File: src/rtl/exhaustive_vector_sweeper.sv
// Exhaustive input sweeper for single-output circuits under screening.
// Captures a truth table, ones count and MISR signature per sweep.
module exhaustive_vector_sweeper #(
    parameter int              N_IN   = 3,
    parameter int              SETTLE = 1,
    parameter int              SIG_W  = 16,
    parameter logic [SIG_W-1:0] POLY  = 16'h1021
) (
    input  logic                 CK,
    input  logic                 reset,
    input  logic                 start,
    input  logic                 abort,
    input  logic [SIG_W-1:0]     golden_sig,
    input  logic                 dut_out,
    output logic [N_IN-1:0]      vec_out,
    output logic                 busy,
    output logic                 done,
    output logic                 pass,
    output logic [2**N_IN-1:0]   truth_table,
    output logic [N_IN:0]        ones_count,
    output logic [SIG_W-1:0]     sig
);

    localparam int NV = 2**N_IN;
    localparam int CW = (SETTLE > 1) ? $clog2(SETTLE) : 1;
    localparam logic [CW-1:0] CAP_AT = CW'(SETTLE - 1);

    typedef enum logic [1:0] {
        IDLE  = 2'd0,
        SWEEP = 2'd1,
        DONE  = 2'd2
    } state_t;

    state_t            r_state;
    state_t            w_next;
    logic [N_IN-1:0]   r_vec;
    logic [CW-1:0]     r_cnt;
    logic [NV-1:0]     r_tt;
    logic [N_IN:0]     r_ones;
    logic [SIG_W-1:0]  r_sig;
    logic [SIG_W-1:0]  w_sig_nx;
    logic              w_sweep;
    logic              w_go;
    logic              w_cap;
    logic              w_last;
    logic              w_busy;
    logic              w_done;

    assign w_sweep = (r_state == SWEEP);
    assign w_go    = start & ~w_sweep;
    assign w_cap   = w_sweep & ~abort & (r_cnt == CAP_AT);
    assign w_last  = &r_vec;

    // MISR step: shift, fold the polynomial on MSB carry-out, inject response
    assign w_sig_nx = {r_sig[SIG_W-2:0], 1'b0}
                    ^ (r_sig[SIG_W-1] ? POLY : '0)
                    ^ {{(SIG_W-1){1'b0}}, dut_out};

    // State register
    always_ff @(posedge CK or negedge reset) begin
        if (!reset) r_state <= IDLE;
        else        r_state <= w_next;
    end

    // Next-state decode; abort outranks both capture and start
    always_comb begin
        w_next = r_state;
        unique case (r_state)
            IDLE:    if (start) w_next = SWEEP;
            SWEEP: begin
                if (abort)                w_next = IDLE;
                else if (w_cap && w_last) w_next = DONE;
            end
            DONE:    if (start) w_next = SWEEP;
            default: w_next = IDLE;
        endcase
    end

    // Status outputs decoded from state
    always_comb begin
        w_busy = 1'b0;
        w_done = 1'b0;
        unique case (r_state)
            SWEEP:   w_busy = 1'b1;
            DONE:    w_done = 1'b1;
            default: ;
        endcase
    end

    // Sweep datapath: clear on start, record on capture, freeze otherwise
    always_ff @(posedge CK or negedge reset) begin
        if (!reset) begin
            r_vec  <= '0;
            r_cnt  <= '0;
            r_tt   <= '0;
            r_ones <= '0;
            r_sig  <= '0;
        end else if (w_go) begin
            r_vec  <= '0;
            r_cnt  <= '0;
            r_tt   <= '0;
            r_ones <= '0;
            r_sig  <= '0;
        end else if (w_cap) begin
            r_tt[r_vec] <= dut_out;
            r_ones      <= r_ones + {{N_IN{1'b0}}, dut_out};
            r_sig       <= w_sig_nx;
            r_cnt       <= '0;
            if (!w_last) r_vec <= r_vec + N_IN'(1);
        end else if (w_sweep && !abort) begin
            r_cnt <= r_cnt + CW'(1);
        end
    end

    assign vec_out     = r_vec;
    assign busy        = w_busy;
    assign done        = w_done;
    assign pass        = w_done & (r_sig == golden_sig);
    assign truth_table = r_tt;
    assign ones_count  = r_ones;
    assign sig         = r_sig;

endmodule

File: config.mk
export PLATFORM = ihp-sg13g2
export DESIGN_NAME = exhaustive_vector_sweeper
export DESIGN_NICKNAME = d
export VERILOG_FILES = /design/src/rtl/exhaustive_vector_sweeper.sv
export SDC_FILE = /design/constraint.sdc
export NUM_CORES = 1
export LEC_CHECK = 0
export ABC_AREA = 1
export BUFFER_PORTS_ARGS = -buffer_cell sg13g2_buf_2
export CAP_MARGIN = 25
export CORE_MARGIN = 22
export CORE_UTILIZATION = 30
export CTS_CLUSTER_SIZE = 4
export DETAILED_ROUTE_END_ITERATION = 8
export PLACE_DENSITY_LB_ADDON = 0.1
export SLEW_MARGIN = 20
export SYNTH_ARGS = -nofsm -noshare
export SYNTH_HDL_FRONTEND = slang
export SYNTH_SLANG_ARGS = --single-unit
File: constraint.sdc
create_clock -name CK -period 2.17 [get_ports CK]
set_clock_uncertainty 0.15 [all_clocks]
set_input_delay 0.217 -clock CK [delete_from_list [all_inputs] [get_ports CK]]
set_output_delay 0.217 -clock CK [all_outputs]
set_load 0.05 [all_outputs]
# ---- Word-level counts from Yosys, hierarchy flattened
# Cells that the tools add are included.
dict set report word_totals {
  reg_bits 34
  output_inout_bits 34
}
dict set report classes {
  add_sub_neg 3
  n_lt_le_gt_ge 2
  eq_ne 6
  n_mux 22
  n_bitwise 9
  reduce_logical 11
}
# op count
set op_table {}
lappend op_table {{16-bit two-way mux} 2}
lappend op_table {{16-bit equality test} 1}
lappend op_table {{8-bit two-way mux} 2}
lappend op_table {{16-bit by 1-bit bitwise XOR with 16-bit output} 1}
lappend op_table {{16-bit by 13-bit bitwise XOR with 16-bit output} 1}
lappend op_table {{13-bit two-way mux} 1}
lappend op_table {{3-bit two-way mux} 3}
lappend op_table {{8-bit bitwise mux} 1}
lappend op_table {{4-bit two-way mux} 2}
lappend op_table {{1-bit two-way mux} 6}
lappend op_table {{2-bit two-way mux} 3}
lappend op_table {{4-bit by 1-bit adder with 4-bit output} 1}
lappend op_table {{1-bit AND} 4}
lappend op_table {{3-bit by 4-bit less-than comparator with 1-bit output, second input constant} 1}
lappend op_table {{2-bit case mux with 2 select lines} 1}
lappend op_table {{2-bit AND reduction} 2}
lappend op_table {{3-bit by 1-bit adder with 3-bit output, second input constant} 1}
lappend op_table {{1-bit demux with 3-bit select} 1}
lappend op_table {{3-bit by 1-bit >= comparator with 1-bit output, second input constant} 1}
lappend op_table {{1-bit logical AND} 3}
lappend op_table {{3-bit by 2-bit != test with 1-bit output, second input constant} 1}
lappend op_table {{1-bit inverter} 3}
lappend op_table {{3-bit AND reduction} 1}
lappend op_table {{3-bit nonzero test} 1}
lappend op_table {{other kinds (9)} 9}

# ---- Longest topological paths before layout
# Gate-level depths: netlist of run 1.
dict set report logic_depth {
  depth_word 7
  ltp_mapped 8
}

# ---- Worst setup path before layout of run 1
# OpenSTA, ideal clock, no wires.
dict set report synth_path {
  path_kind {register to output}
  from {reg r_sig[15] (netlist: sig[15])}
  to {out pass}
  arrival_time_ns 1.052
  required_ns 1.803
  setup_slack_ns 0.751
  path_stages_with_launch 6
  n_path_buf 0
  path_cell_list {dfrbpq_1 -> xnor2_1 -> nand2_1 -> nor2_1 -> nand3_1 -> nor2b_1}
}
dict set report synth_between {
  elab_chain_cells 2
}
# element line
set synth_lines {}
lappend synth_lines {{start: declaration} 40} ;# logic [SIG_W-1:0] r_sig;
lappend synth_lines {{start signal: assignment} 107} ;# r_sig <= w_sig_nx;
lappend synth_lines {{16-bit equality test} 118} ;# assign pass = w_done & (r_sig == golden_sig);
lappend synth_lines {{1-bit AND} 118}
lappend synth_lines {{end: declaration} 18} ;# output logic pass,
# No other way between the ends.

# ---- Worst setup path in the final report of run 1
# Same ends and word-level chain as after synthesis.

==> results of run 1 <==
==> worst max-delay path, cell delays in order, from the launching register on <==
cell and delay (ps):
dfrbpq_1 290, xnor2_1 140, nand2_1 60, nor2_1 100
nand3_1 110, nor2b_1 70, buf_2 160
==> per-layer routing <==
| layer | global-route usage, % | part of all wire (%) | vias up |
|---|---|---|---|
| Metal2 | 11.1 | 50 | 690 |
| Metal1 | - | - | 892 |
| Metal3 | 8.41 | 49 | 2 |
| Metal4 | 0 | 0.094 | 0 |
| Metal5 | 0 | 0 | - |
==> power by group <==
part           internal (mW)  switching, mW
Clock                  0.160          0.156
Sequential             0.911         0.0269
Combinational         0.0882          0.181
Total                   1.16          0.364
==> synth_stat cells, drive strengths merged <==
| cell | n |
|---|---|
| nand2 | 43 |
| nand3 | 5 |
| dfrbpq | 34 |
| o21ai | 21 |
| nor2 | 44 |
| xnor2 | 6 |
| buf | 5 |
| nor2b | 14 |
| inv | 30 |
| nor3 | 6 |
| xor2 | 1 |
| a21oi | 19 |
| nand2b | 2 |
==> layout make-up <==
type                    count  area share, %
clock buffers               9           3.30
clock inverters             6          0.826
inverters                  30           4.41
multi-input cells         161           35.1
flip-flops and latches     34           42.1
repair buffers             64           14.2
==> cell families after synthesis <==
kind of cell	count (synthesis)	synth area share, %
AOI/OAI and AO/OA	40	11.0
xor gates and xnor gates	7	3.07
buffers and inverters	35	7.68
DFF	34	50.4
and+or+nand+nor	114	27.9
==> state kept, by name, indices dropped and copies added (netlist names) <==
signal / flops
ones_count: 4
sig: 16
truth_table: 8
r_cnt: 1
r_state: 2
vec_out: 3
==> stage by stage <==
stage	area [um2]	cells	utilization [%]
after global routing	3950	304	37.0
final	3950	304	37.0
after global placement	3790	289	35.5
after floorplan	3310	230	-
after detailed placement	3790	289	35.5
after CTS	3950	304	37.0
==> final timing paths <==
check / end / from / slack, ps / depth (start not counted)
worst max-delay path: pass / sig[15] / 660 / 6
worst min-delay path: r_state[0] / start / 60 / 3
worst max register to register: truth_table[2] / r_state[0] / 850 / 8
worst min register to register: ones_count[2] / ones_count[2] / 150 / 2
max in group asynchronous: truth_table[0] / reset / 1460 / 2
min in group asynchronous: sig[6] / reset / 110 / 1
==> cell usage in the layout, fill, tap and decap left out <==
master    instances
xnor2_1           6
inv_4             1
nor2b_1           9
a21oi_1          19
nor3_2            1
inv_1            32
nor3_1            5
xor2_1            1
nor2_2            4
nor2b_2           5
nand2b_1          2
dfrbpq_1         34
o21ai_1          21
buf_2            54
nand2_2           2
nand2_1          41
nor2_1           40
buf_4             9
inv_2             3
nand3_1           5
buf_1            10
==> flow_summary.ini, run 1 <==
[outcome]
status = complete, no violations

[sta]
period_share_pct = 69.8
setup_ws_ps = 656
finalSetupViolations = 0
period_minus_slack_ps = 1510
max_slew_margin_pct = 89.9
rsz0062_at_grt = no
fin_setup_tns_ps = 0
hold_ws_ps = 62.7
drv_slew = 0
fmax_ghz = 0.661
fanout_violations = 0
hold_violations = 0
worst_pin_slew_ps = 254

[detailed_routing]
ant_nets = 0
viasPerCell = 5.21
wl_metal2_mm = 3.77
vias = 1584
drtIter0Drc = 46
dr_wl_metal4_um = 7
wl_metal3_mm = 3.69
drc_errors = 0
wl_per_cell_um = 24.6
firstDrtPassIters = 4
drt-total-wl_mm = 7.47

[synth]
syn_inst = 230
synth.distinct_cells = 21
synthTopCellsByArea = dfrbpq_1 50%, nand2_1 9.0%, nor2_1 8.8%, o21ai_1 5.8%, a21oi_1 5.2%
synth-seq-area-share_pct = 50.4
yosysTopAreaCell = dfrbpq_1
ys_ff_latch = 34
synth.cell_area_um2 = 3310
yosysTopAreaCellShare_pct = 50.4
syn_area_per_cell_um2 = 14.4
syn_nets = 251
yosys_warnings = 1

[final_layout]
area.growth.synth_to_final_pct = 19.5
diodes = 0
drive_above_1_share_pct = 26.0
nFillCells = 728
multi_input_area_um2 = 1390
ff_latch_area_um2 = 1670
fin_nets = 321

[flow_run]
cap_violations = 0

[clock_tree]
numClockSinks = 34
htree_levels = 3
worstSkewPairLatency_ps = 220
cts_buffers = 9
ctsResizeCount = 0
cts_tree = built
ctsLongestPathBuffers = 2
path_clk_slew_ps = 40
cts-root-buf = buf_4
ctsHoldBuffers = 0
cts_setup_buffers = 0

[die]
initial_utilization_pct = 31.0
die_w_um = 149
die_area_um2 = 22200
core-area_um2 = 10700
rows = 27
tap_cells = 0
die_y_um = 149
boundaryPins = 55

[global_route]
antenna_found_initial = 0
gr-total-overflow = 0
grt_pass1_vias = 1741
grt.total_usage_pct = 4.80
grt_max_degree = 9
grt_pass1_wl_mm = 11.4

[setup_path]
path_max_fanout = 6
crit_type = flip-flop to output pin
start_kind = flip-flop
crit_required_ps = 1800
cp.arrival_ps = 1150
end_kind = output pin

[worst_hold_path]
hold_class = primary input to flip-flop

[placed_design]
pre_cts_ws_ps = 835
portBuffers = 54
place.gp.congestion = 0.504
hpwlAfterDp_mm = 6.02

[power_and_ir_drop]
p_total_mw = 1.52
p_leak_nw = 430
power.density_nw_per_um2 = 385
ir_drop_mv = 5.18
No activity file was read; power rests on OpenSTA's default activity.
==> run 2: changes to the inputs <==
- clock period: 2.17 -> 1.6 ns (I/O delays scaled with it)
==> run 2 against run 1 <==
Net effect:
- clock power grew 33%
- sequential power grew 35%
- global-route usage is essentially flat
- hold slack lost 41 ps
- critical path type unchanged
==> flow_summary.ini, run 2 (synthesized netlist as in run 1, its figures left out) <==
[power_and_ir_drop]
p_clk_share_pct = 20.5
ir_drop_mv = 3.11
p_total_mw = 2.06
internal_power_mw = 1.57
p_seq_share_pct = 61.7
combPwrFrac_pct = 17.9
power_switching_uw = 491
switching_share_pct = 23.8
p_leak_nw = 430
power.density_nw_per_um2 = 520

[placed_design]
dpl-instance-area_um2 = 3790
place.gp.congestion = 0.504
dp_cells = 289
hpwlAfterDp_mm = 6.03
portBuffers = 54

[outcome]
status = complete, no violations

[detailed_routing]
drc_errors = 0
vias = 1575
highest_layer = Metal4
wl_metal2_mm = 3.82
wl_per_cell_um = 24.6
dr_wl_metal4_um = 7
drtIter0Drc = 64
ant_nets = 0
firstDrtPassIters = 4
drt-total-wl_mm = 7.51
wl_metal3_mm = 3.68
viasPerCell = 5.16

[worst_hold_path]
hold_end = ones_count[0]
min-delay-start = dut_out
hold_depth = 3
hold_class = primary input to flip-flop

[sta]
rsz0062_at_grt = no
max_slew_margin_pct = 90.3
drv_slew = 0
hold_violations = 0
finalSetupViolations = 0
worst_pin_slew_ps = 244
period_share_pct = 87.1
fin_setup_tns_ps = 0
fmax_ghz = 0.718
fanout_violations = 0
period_minus_slack_ps = 1390

[setup_path]
cp_cell_sequence = inv_1 -> nand2_1 -> nor2_1 -> nand2_1 -> nor2_1 -> nand3_1 -> nor2b_1 -> buf_2
r2r_end = sig[6]
critPathBufInv = 2
cp.arrival_ps = 1080
ff2ff_path_depth = 7
end_kind = output pin
crit_type = flip-flop to output pin
worst_path_max_delay_cell = dfrbpq_1
reg2reg_setup_slack_ps = 390
start_kind = flip-flop
max_stage_delay_ps = 200
path_max_fanout = 3
reg2reg_from = r_state[0]
cp_top_family = simple AND/OR/NAND/NOR gates
crit_required_ps = 1290

[final_layout]
largest_register_ff_count = 16
multi_input_area_um2 = 1390
fin_nets = 322
area.growth.synth_to_final_pct = 20.0
drive_above_1_share_pct = 25.9
diodes = 0
nFillCells = 721
final_cell_mix = 54 x buf_2, 41 x nand2_1, 40 x nor2_1, 34 x dfrbpq_1, 32 x inv_1
final_common_cell = buf_2
fin_cells = 305
fin_area_um2 = 3970
ff_latch_area_um2 = 1670

[global_route]
grt_pass1_vias = 1748
grt_pass1_wl_mm = 11.4
grt_max_degree = 9
grt.total_usage_pct = 4.78
antenna_found_initial = 0
gr-total-overflow = 0

[clock_tree]
htree_levels = 3
cts_tree = built
cts_buffers = 9
numClockSinks = 34
ctsLongestPathBuffers = 2
cts-root-buf = buf_4
worstSkewPairLatency_ps = 220
ctsResizeCount = 0
path_clk_slew_ps = 40

[die]
core-area_um2 = 10700
tap_cells = 0
die_area_um2 = 22200
boundaryPins = 55
die_y_um = 149
die_w_um = 149
initial_utilization_pct = 31.0
rows = 27

[flow_run]
cap_violations = 0
[run 2: changes by cell type in the layout (fill, tap and decap cells not counted)]
cell / previous run / this run
dlygate4sd3_1: 0 / 1
[run 2: how the worst max path moves through the flow]
stage	start	end	slack (ps)	cells after the start
after detailed placement	r_state[1]	truth_table[3]	400	8
after global routing	r_state[0]	pass	90	8
final	r_state[0]	pass	210	8
after CTS	r_state[0]	pass	160	8
after floorplan	sig[15]	pass	240	5
after global placement	r_state[1]	truth_table[0]	390	8
[run 2: tightest hold or removal path, delay by kind of cell]
family	cells	cell delay, ps
compound gates	1	80
buf+inv	1	90
simple gates	1	40
[run 2: power by group through the flow]
stage | clock network, mW | logic, mW | registers (mW)
2_1_floorplan | 0 | 0.163 | 1.38
6_report | 0.423 | 0.369 | 1.27
3_3_place_gp | 0 | 0.374 | 1.29
4_1_cts | 0.444 | 0.376 | 1.27
3_5_place_dp | 0 | 0.373 | 1.29
5_1_grt | 0.478 | 0.400 | 1.28
[run 2: stage by stage]
| step | utilization, % | hold slack (ps) | setup WS, ps |
|---|---|---|---|
| final | 37.2 | 22.1 | 206 |
| after global routing | 37.2 | 17.4 | 93.3 |
| after CTS | 37.2 | 10.5 | 158 |
| after detailed placement | 35.5 | 146 | 396 |
| after global placement | 35.5 | 144 | 390 |
| after floorplan | - | 107 | 238 |
[run 2: area by class of cell]
type | instances | area share, %
Clock buffer | 9 | 3.29
Inverter | 30 | 4.39
Timing Repair Buffer | 65 | 14.6
Sequential cell | 34 | 42.0
Multi-Input combinational cell | 161 | 35.0
Clock inverter | 6 | 0.823
[run 2: routing by layer]
metal   GRT usage [%]  vias to the layer above
Metal5              0                        -
Metal3           8.35                        4
Metal2           11.1                      680
Metal1              -                      891
Metal4              0                        0
[run 2: repair_timing]
action                    4_1_cts  5_1_grt
setup buffers                   0        0
hold buffers                    1        0
hold endpoints to repair        1        0
==> run 3: changes to the inputs <==
--- a/config.mk
+++ b/config.mk
@@ -19 +19,2 @@
 export SYNTH_SLANG_ARGS = --single-unit
+export TNS_END_PERCENT = 1
==> constraint.sdc (replaced) <==
create_clock -name CK -period 1.6 [get_ports CK]
set_clock_uncertainty 0.15 [all_clocks]
set_input_delay 0.4 -clock CK [delete_from_list [all_inputs] [get_ports CK]]
set_output_delay 0.4 -clock CK [all_outputs]
set_load 0.05 [all_outputs]
==> run 3 against run 2 <==
Net effect:
- fmax fell by 11%
- sequential power is essentially flat
- non-clock buffer count is 6 higher
- clock power increased by 0.9%
- cell count increased by 2.0%
- core utilization up 1.0 points
- clock-buffer cell count unchanged
- flip-flop and latch count is the same
- setup slack worse by 170 ps
- critical endpoint unchanged
- largest cell class unchanged
==> flow_summary.ini, run 3 (synthesized netlist as in run 1, its figures left out) <==
[global_route]
grt_pass1_vias = 1731
grt.total_usage_pct = 4.77
grt_pass1_wl_mm = 11.3
grt_max_degree = 9
antenna_found_initial = 0
gr-total-overflow = 0

[sta]
worst_pin_slew_ps = 242
rsz0062_at_grt = yes
period_share_pct = 98.0
drv_slew = 0
fmax_ghz = 0.638
fanout_violations = 0
hold_violations = 0
max_slew_margin_pct = 90.3
hold_ws_ps = 146
finalSetupViolations = 0
period_minus_slack_ps = 1570
fin_setup_tns_ps = 0

[detailed_routing]
viasPerCell = 5.14
drt-total-wl_mm = 7.49
firstDrtPassIters = 4
vias = 1600
drc_errors = 0
drtIter0Drc = 59
wl_per_cell_um = 24.1
ant_nets = 0

[power_and_ir_drop]
ir_drop_mv = 4.88
p_leak_nw = 424
power.density_nw_per_um2 = 510
p_total_mw = 2.08

[placed_design]
place.gp.congestion = 0.514
hpwlAfterDp_mm = 6.13
portBuffers = 54
dpl-instance-area_um2 = 3830

[setup_path]
cp.arrival_ps = 1020
worst_path_max_delay_cell = nand3_1
start_kind = primary input
crit_path_frequent_cell = nor2_1
path_max_fanout = 2
max_stage_delay_ps = 100
ff2ff_path_depth = 8
cp_cell_sequence = buf_2 -> inv_1 -> nor2_1 -> nor2_1 -> nand2_1 -> nor2_1 -> nand3_1 -> nor2b_2 -> buf_8
crit_type = primary input to output pin
crit_required_ps = 1050
end_kind = output pin

[final_layout]
nFillCells = 728
final_common_cell = buf_2
fin_nets = 328
final_util_pct = 38.2
diodes = 0
largest_register_ff_count = 16
final_cell_mix = 54 x buf_2, 38 x nand2_1, 37 x nor2_1, 26 x inv_1, 25 x dfrbpq_1
drive_above_1_share_pct = 32.8
area.growth.synth_to_final_pct = 23.3
fin_area_um2 = 4080
multi_input_area_um2 = 1410
ff_latch_area_um2 = 1680

[outcome]
status = complete, no violations

[die]
rows = 27
die_area_um2 = 22200
tap_cells = 0
die_y_um = 149
boundaryPins = 55
core-area_um2 = 10700
initial_utilization_pct = 31.0
die_w_um = 149

[clock_tree]
path_clk_slew_ps = 40
numClockSinks = 34
ctsLongestPathBuffers = 2
ctsHoldBuffers = 0
htree_levels = 3
cts_tree = built
worstSkewPairLatency_ps = 220
cts_buffers = 9
cts-root-buf = buf_4

[flow_run]
cap_violations = 0

[worst_hold_path]
hold_depth = 2
hold_class = flip-flop to flip-flop
==> run 3: power by group <==
group	switching [mW]	internal, mW
Clock	0.210	0.217
Combinational	0.251	0.124
Sequential	0.0364	1.24
Total	0.497	1.58
==> run 3: metal layers <==
metal / track usage [%] / vias to the layer above / wire (um)
Metal5: 0 / - / 0
Metal4: 0 / 0 / 25
Metal3: 8.39 / 6 / 3590
Metal2: 11.0 / 685 / 3870
Metal1: - / 909 / -
==> run 3: worst paths after layout <==
| kind | slack, ps | to | startpoint |
|---|---|---|---|
| setup / recovery | 30 | pass | golden_sig[3] |
| min in group asynchronous | 260 | truth_table[7] | reset |
| setup reg to reg | 390 | sig[0] | r_state[1] |
| hold / removal | 150 | ones_count[2] | ones_count[2] |
| hold reg to reg | 150 | ones_count[2] | ones_count[2] |
| max in group asynchronous | 740 | truth_table[3] | reset |
==> run 3: critical path, delay by kind of cell <==
family                 cells  cell delay [ps]
and+or+nand+nor            6              420
buffers and inverters      3              200
==> run 3: cell type report <==
cell class | count | share of cell area, %
clock buffers | 9 | 3.20
clock inverters | 6 | 0.801
inverters | 30 | 4.63
multi-input cells | 161 | 34.7
flip-flops and latches | 34 | 41.3
repair buffers | 71 | 15.4
==> run 3: per-stage QoR <==
stage / instances / setup slack (ps)
final: 311 / 32.2
after global routing: 311 / -33.4
after CTS: 309 / 6.91
after detailed placement: 294 / -5.40
after global placement: 294 / 3.28
after floorplan: 230 / 118
==> run 3: repair_timing <==
item	CTS	global route
pin swaps	0	3
setup buffers	0	2
gates resized for setup	4	20
setup endpoints to repair	1	1
gates cloned	0	0
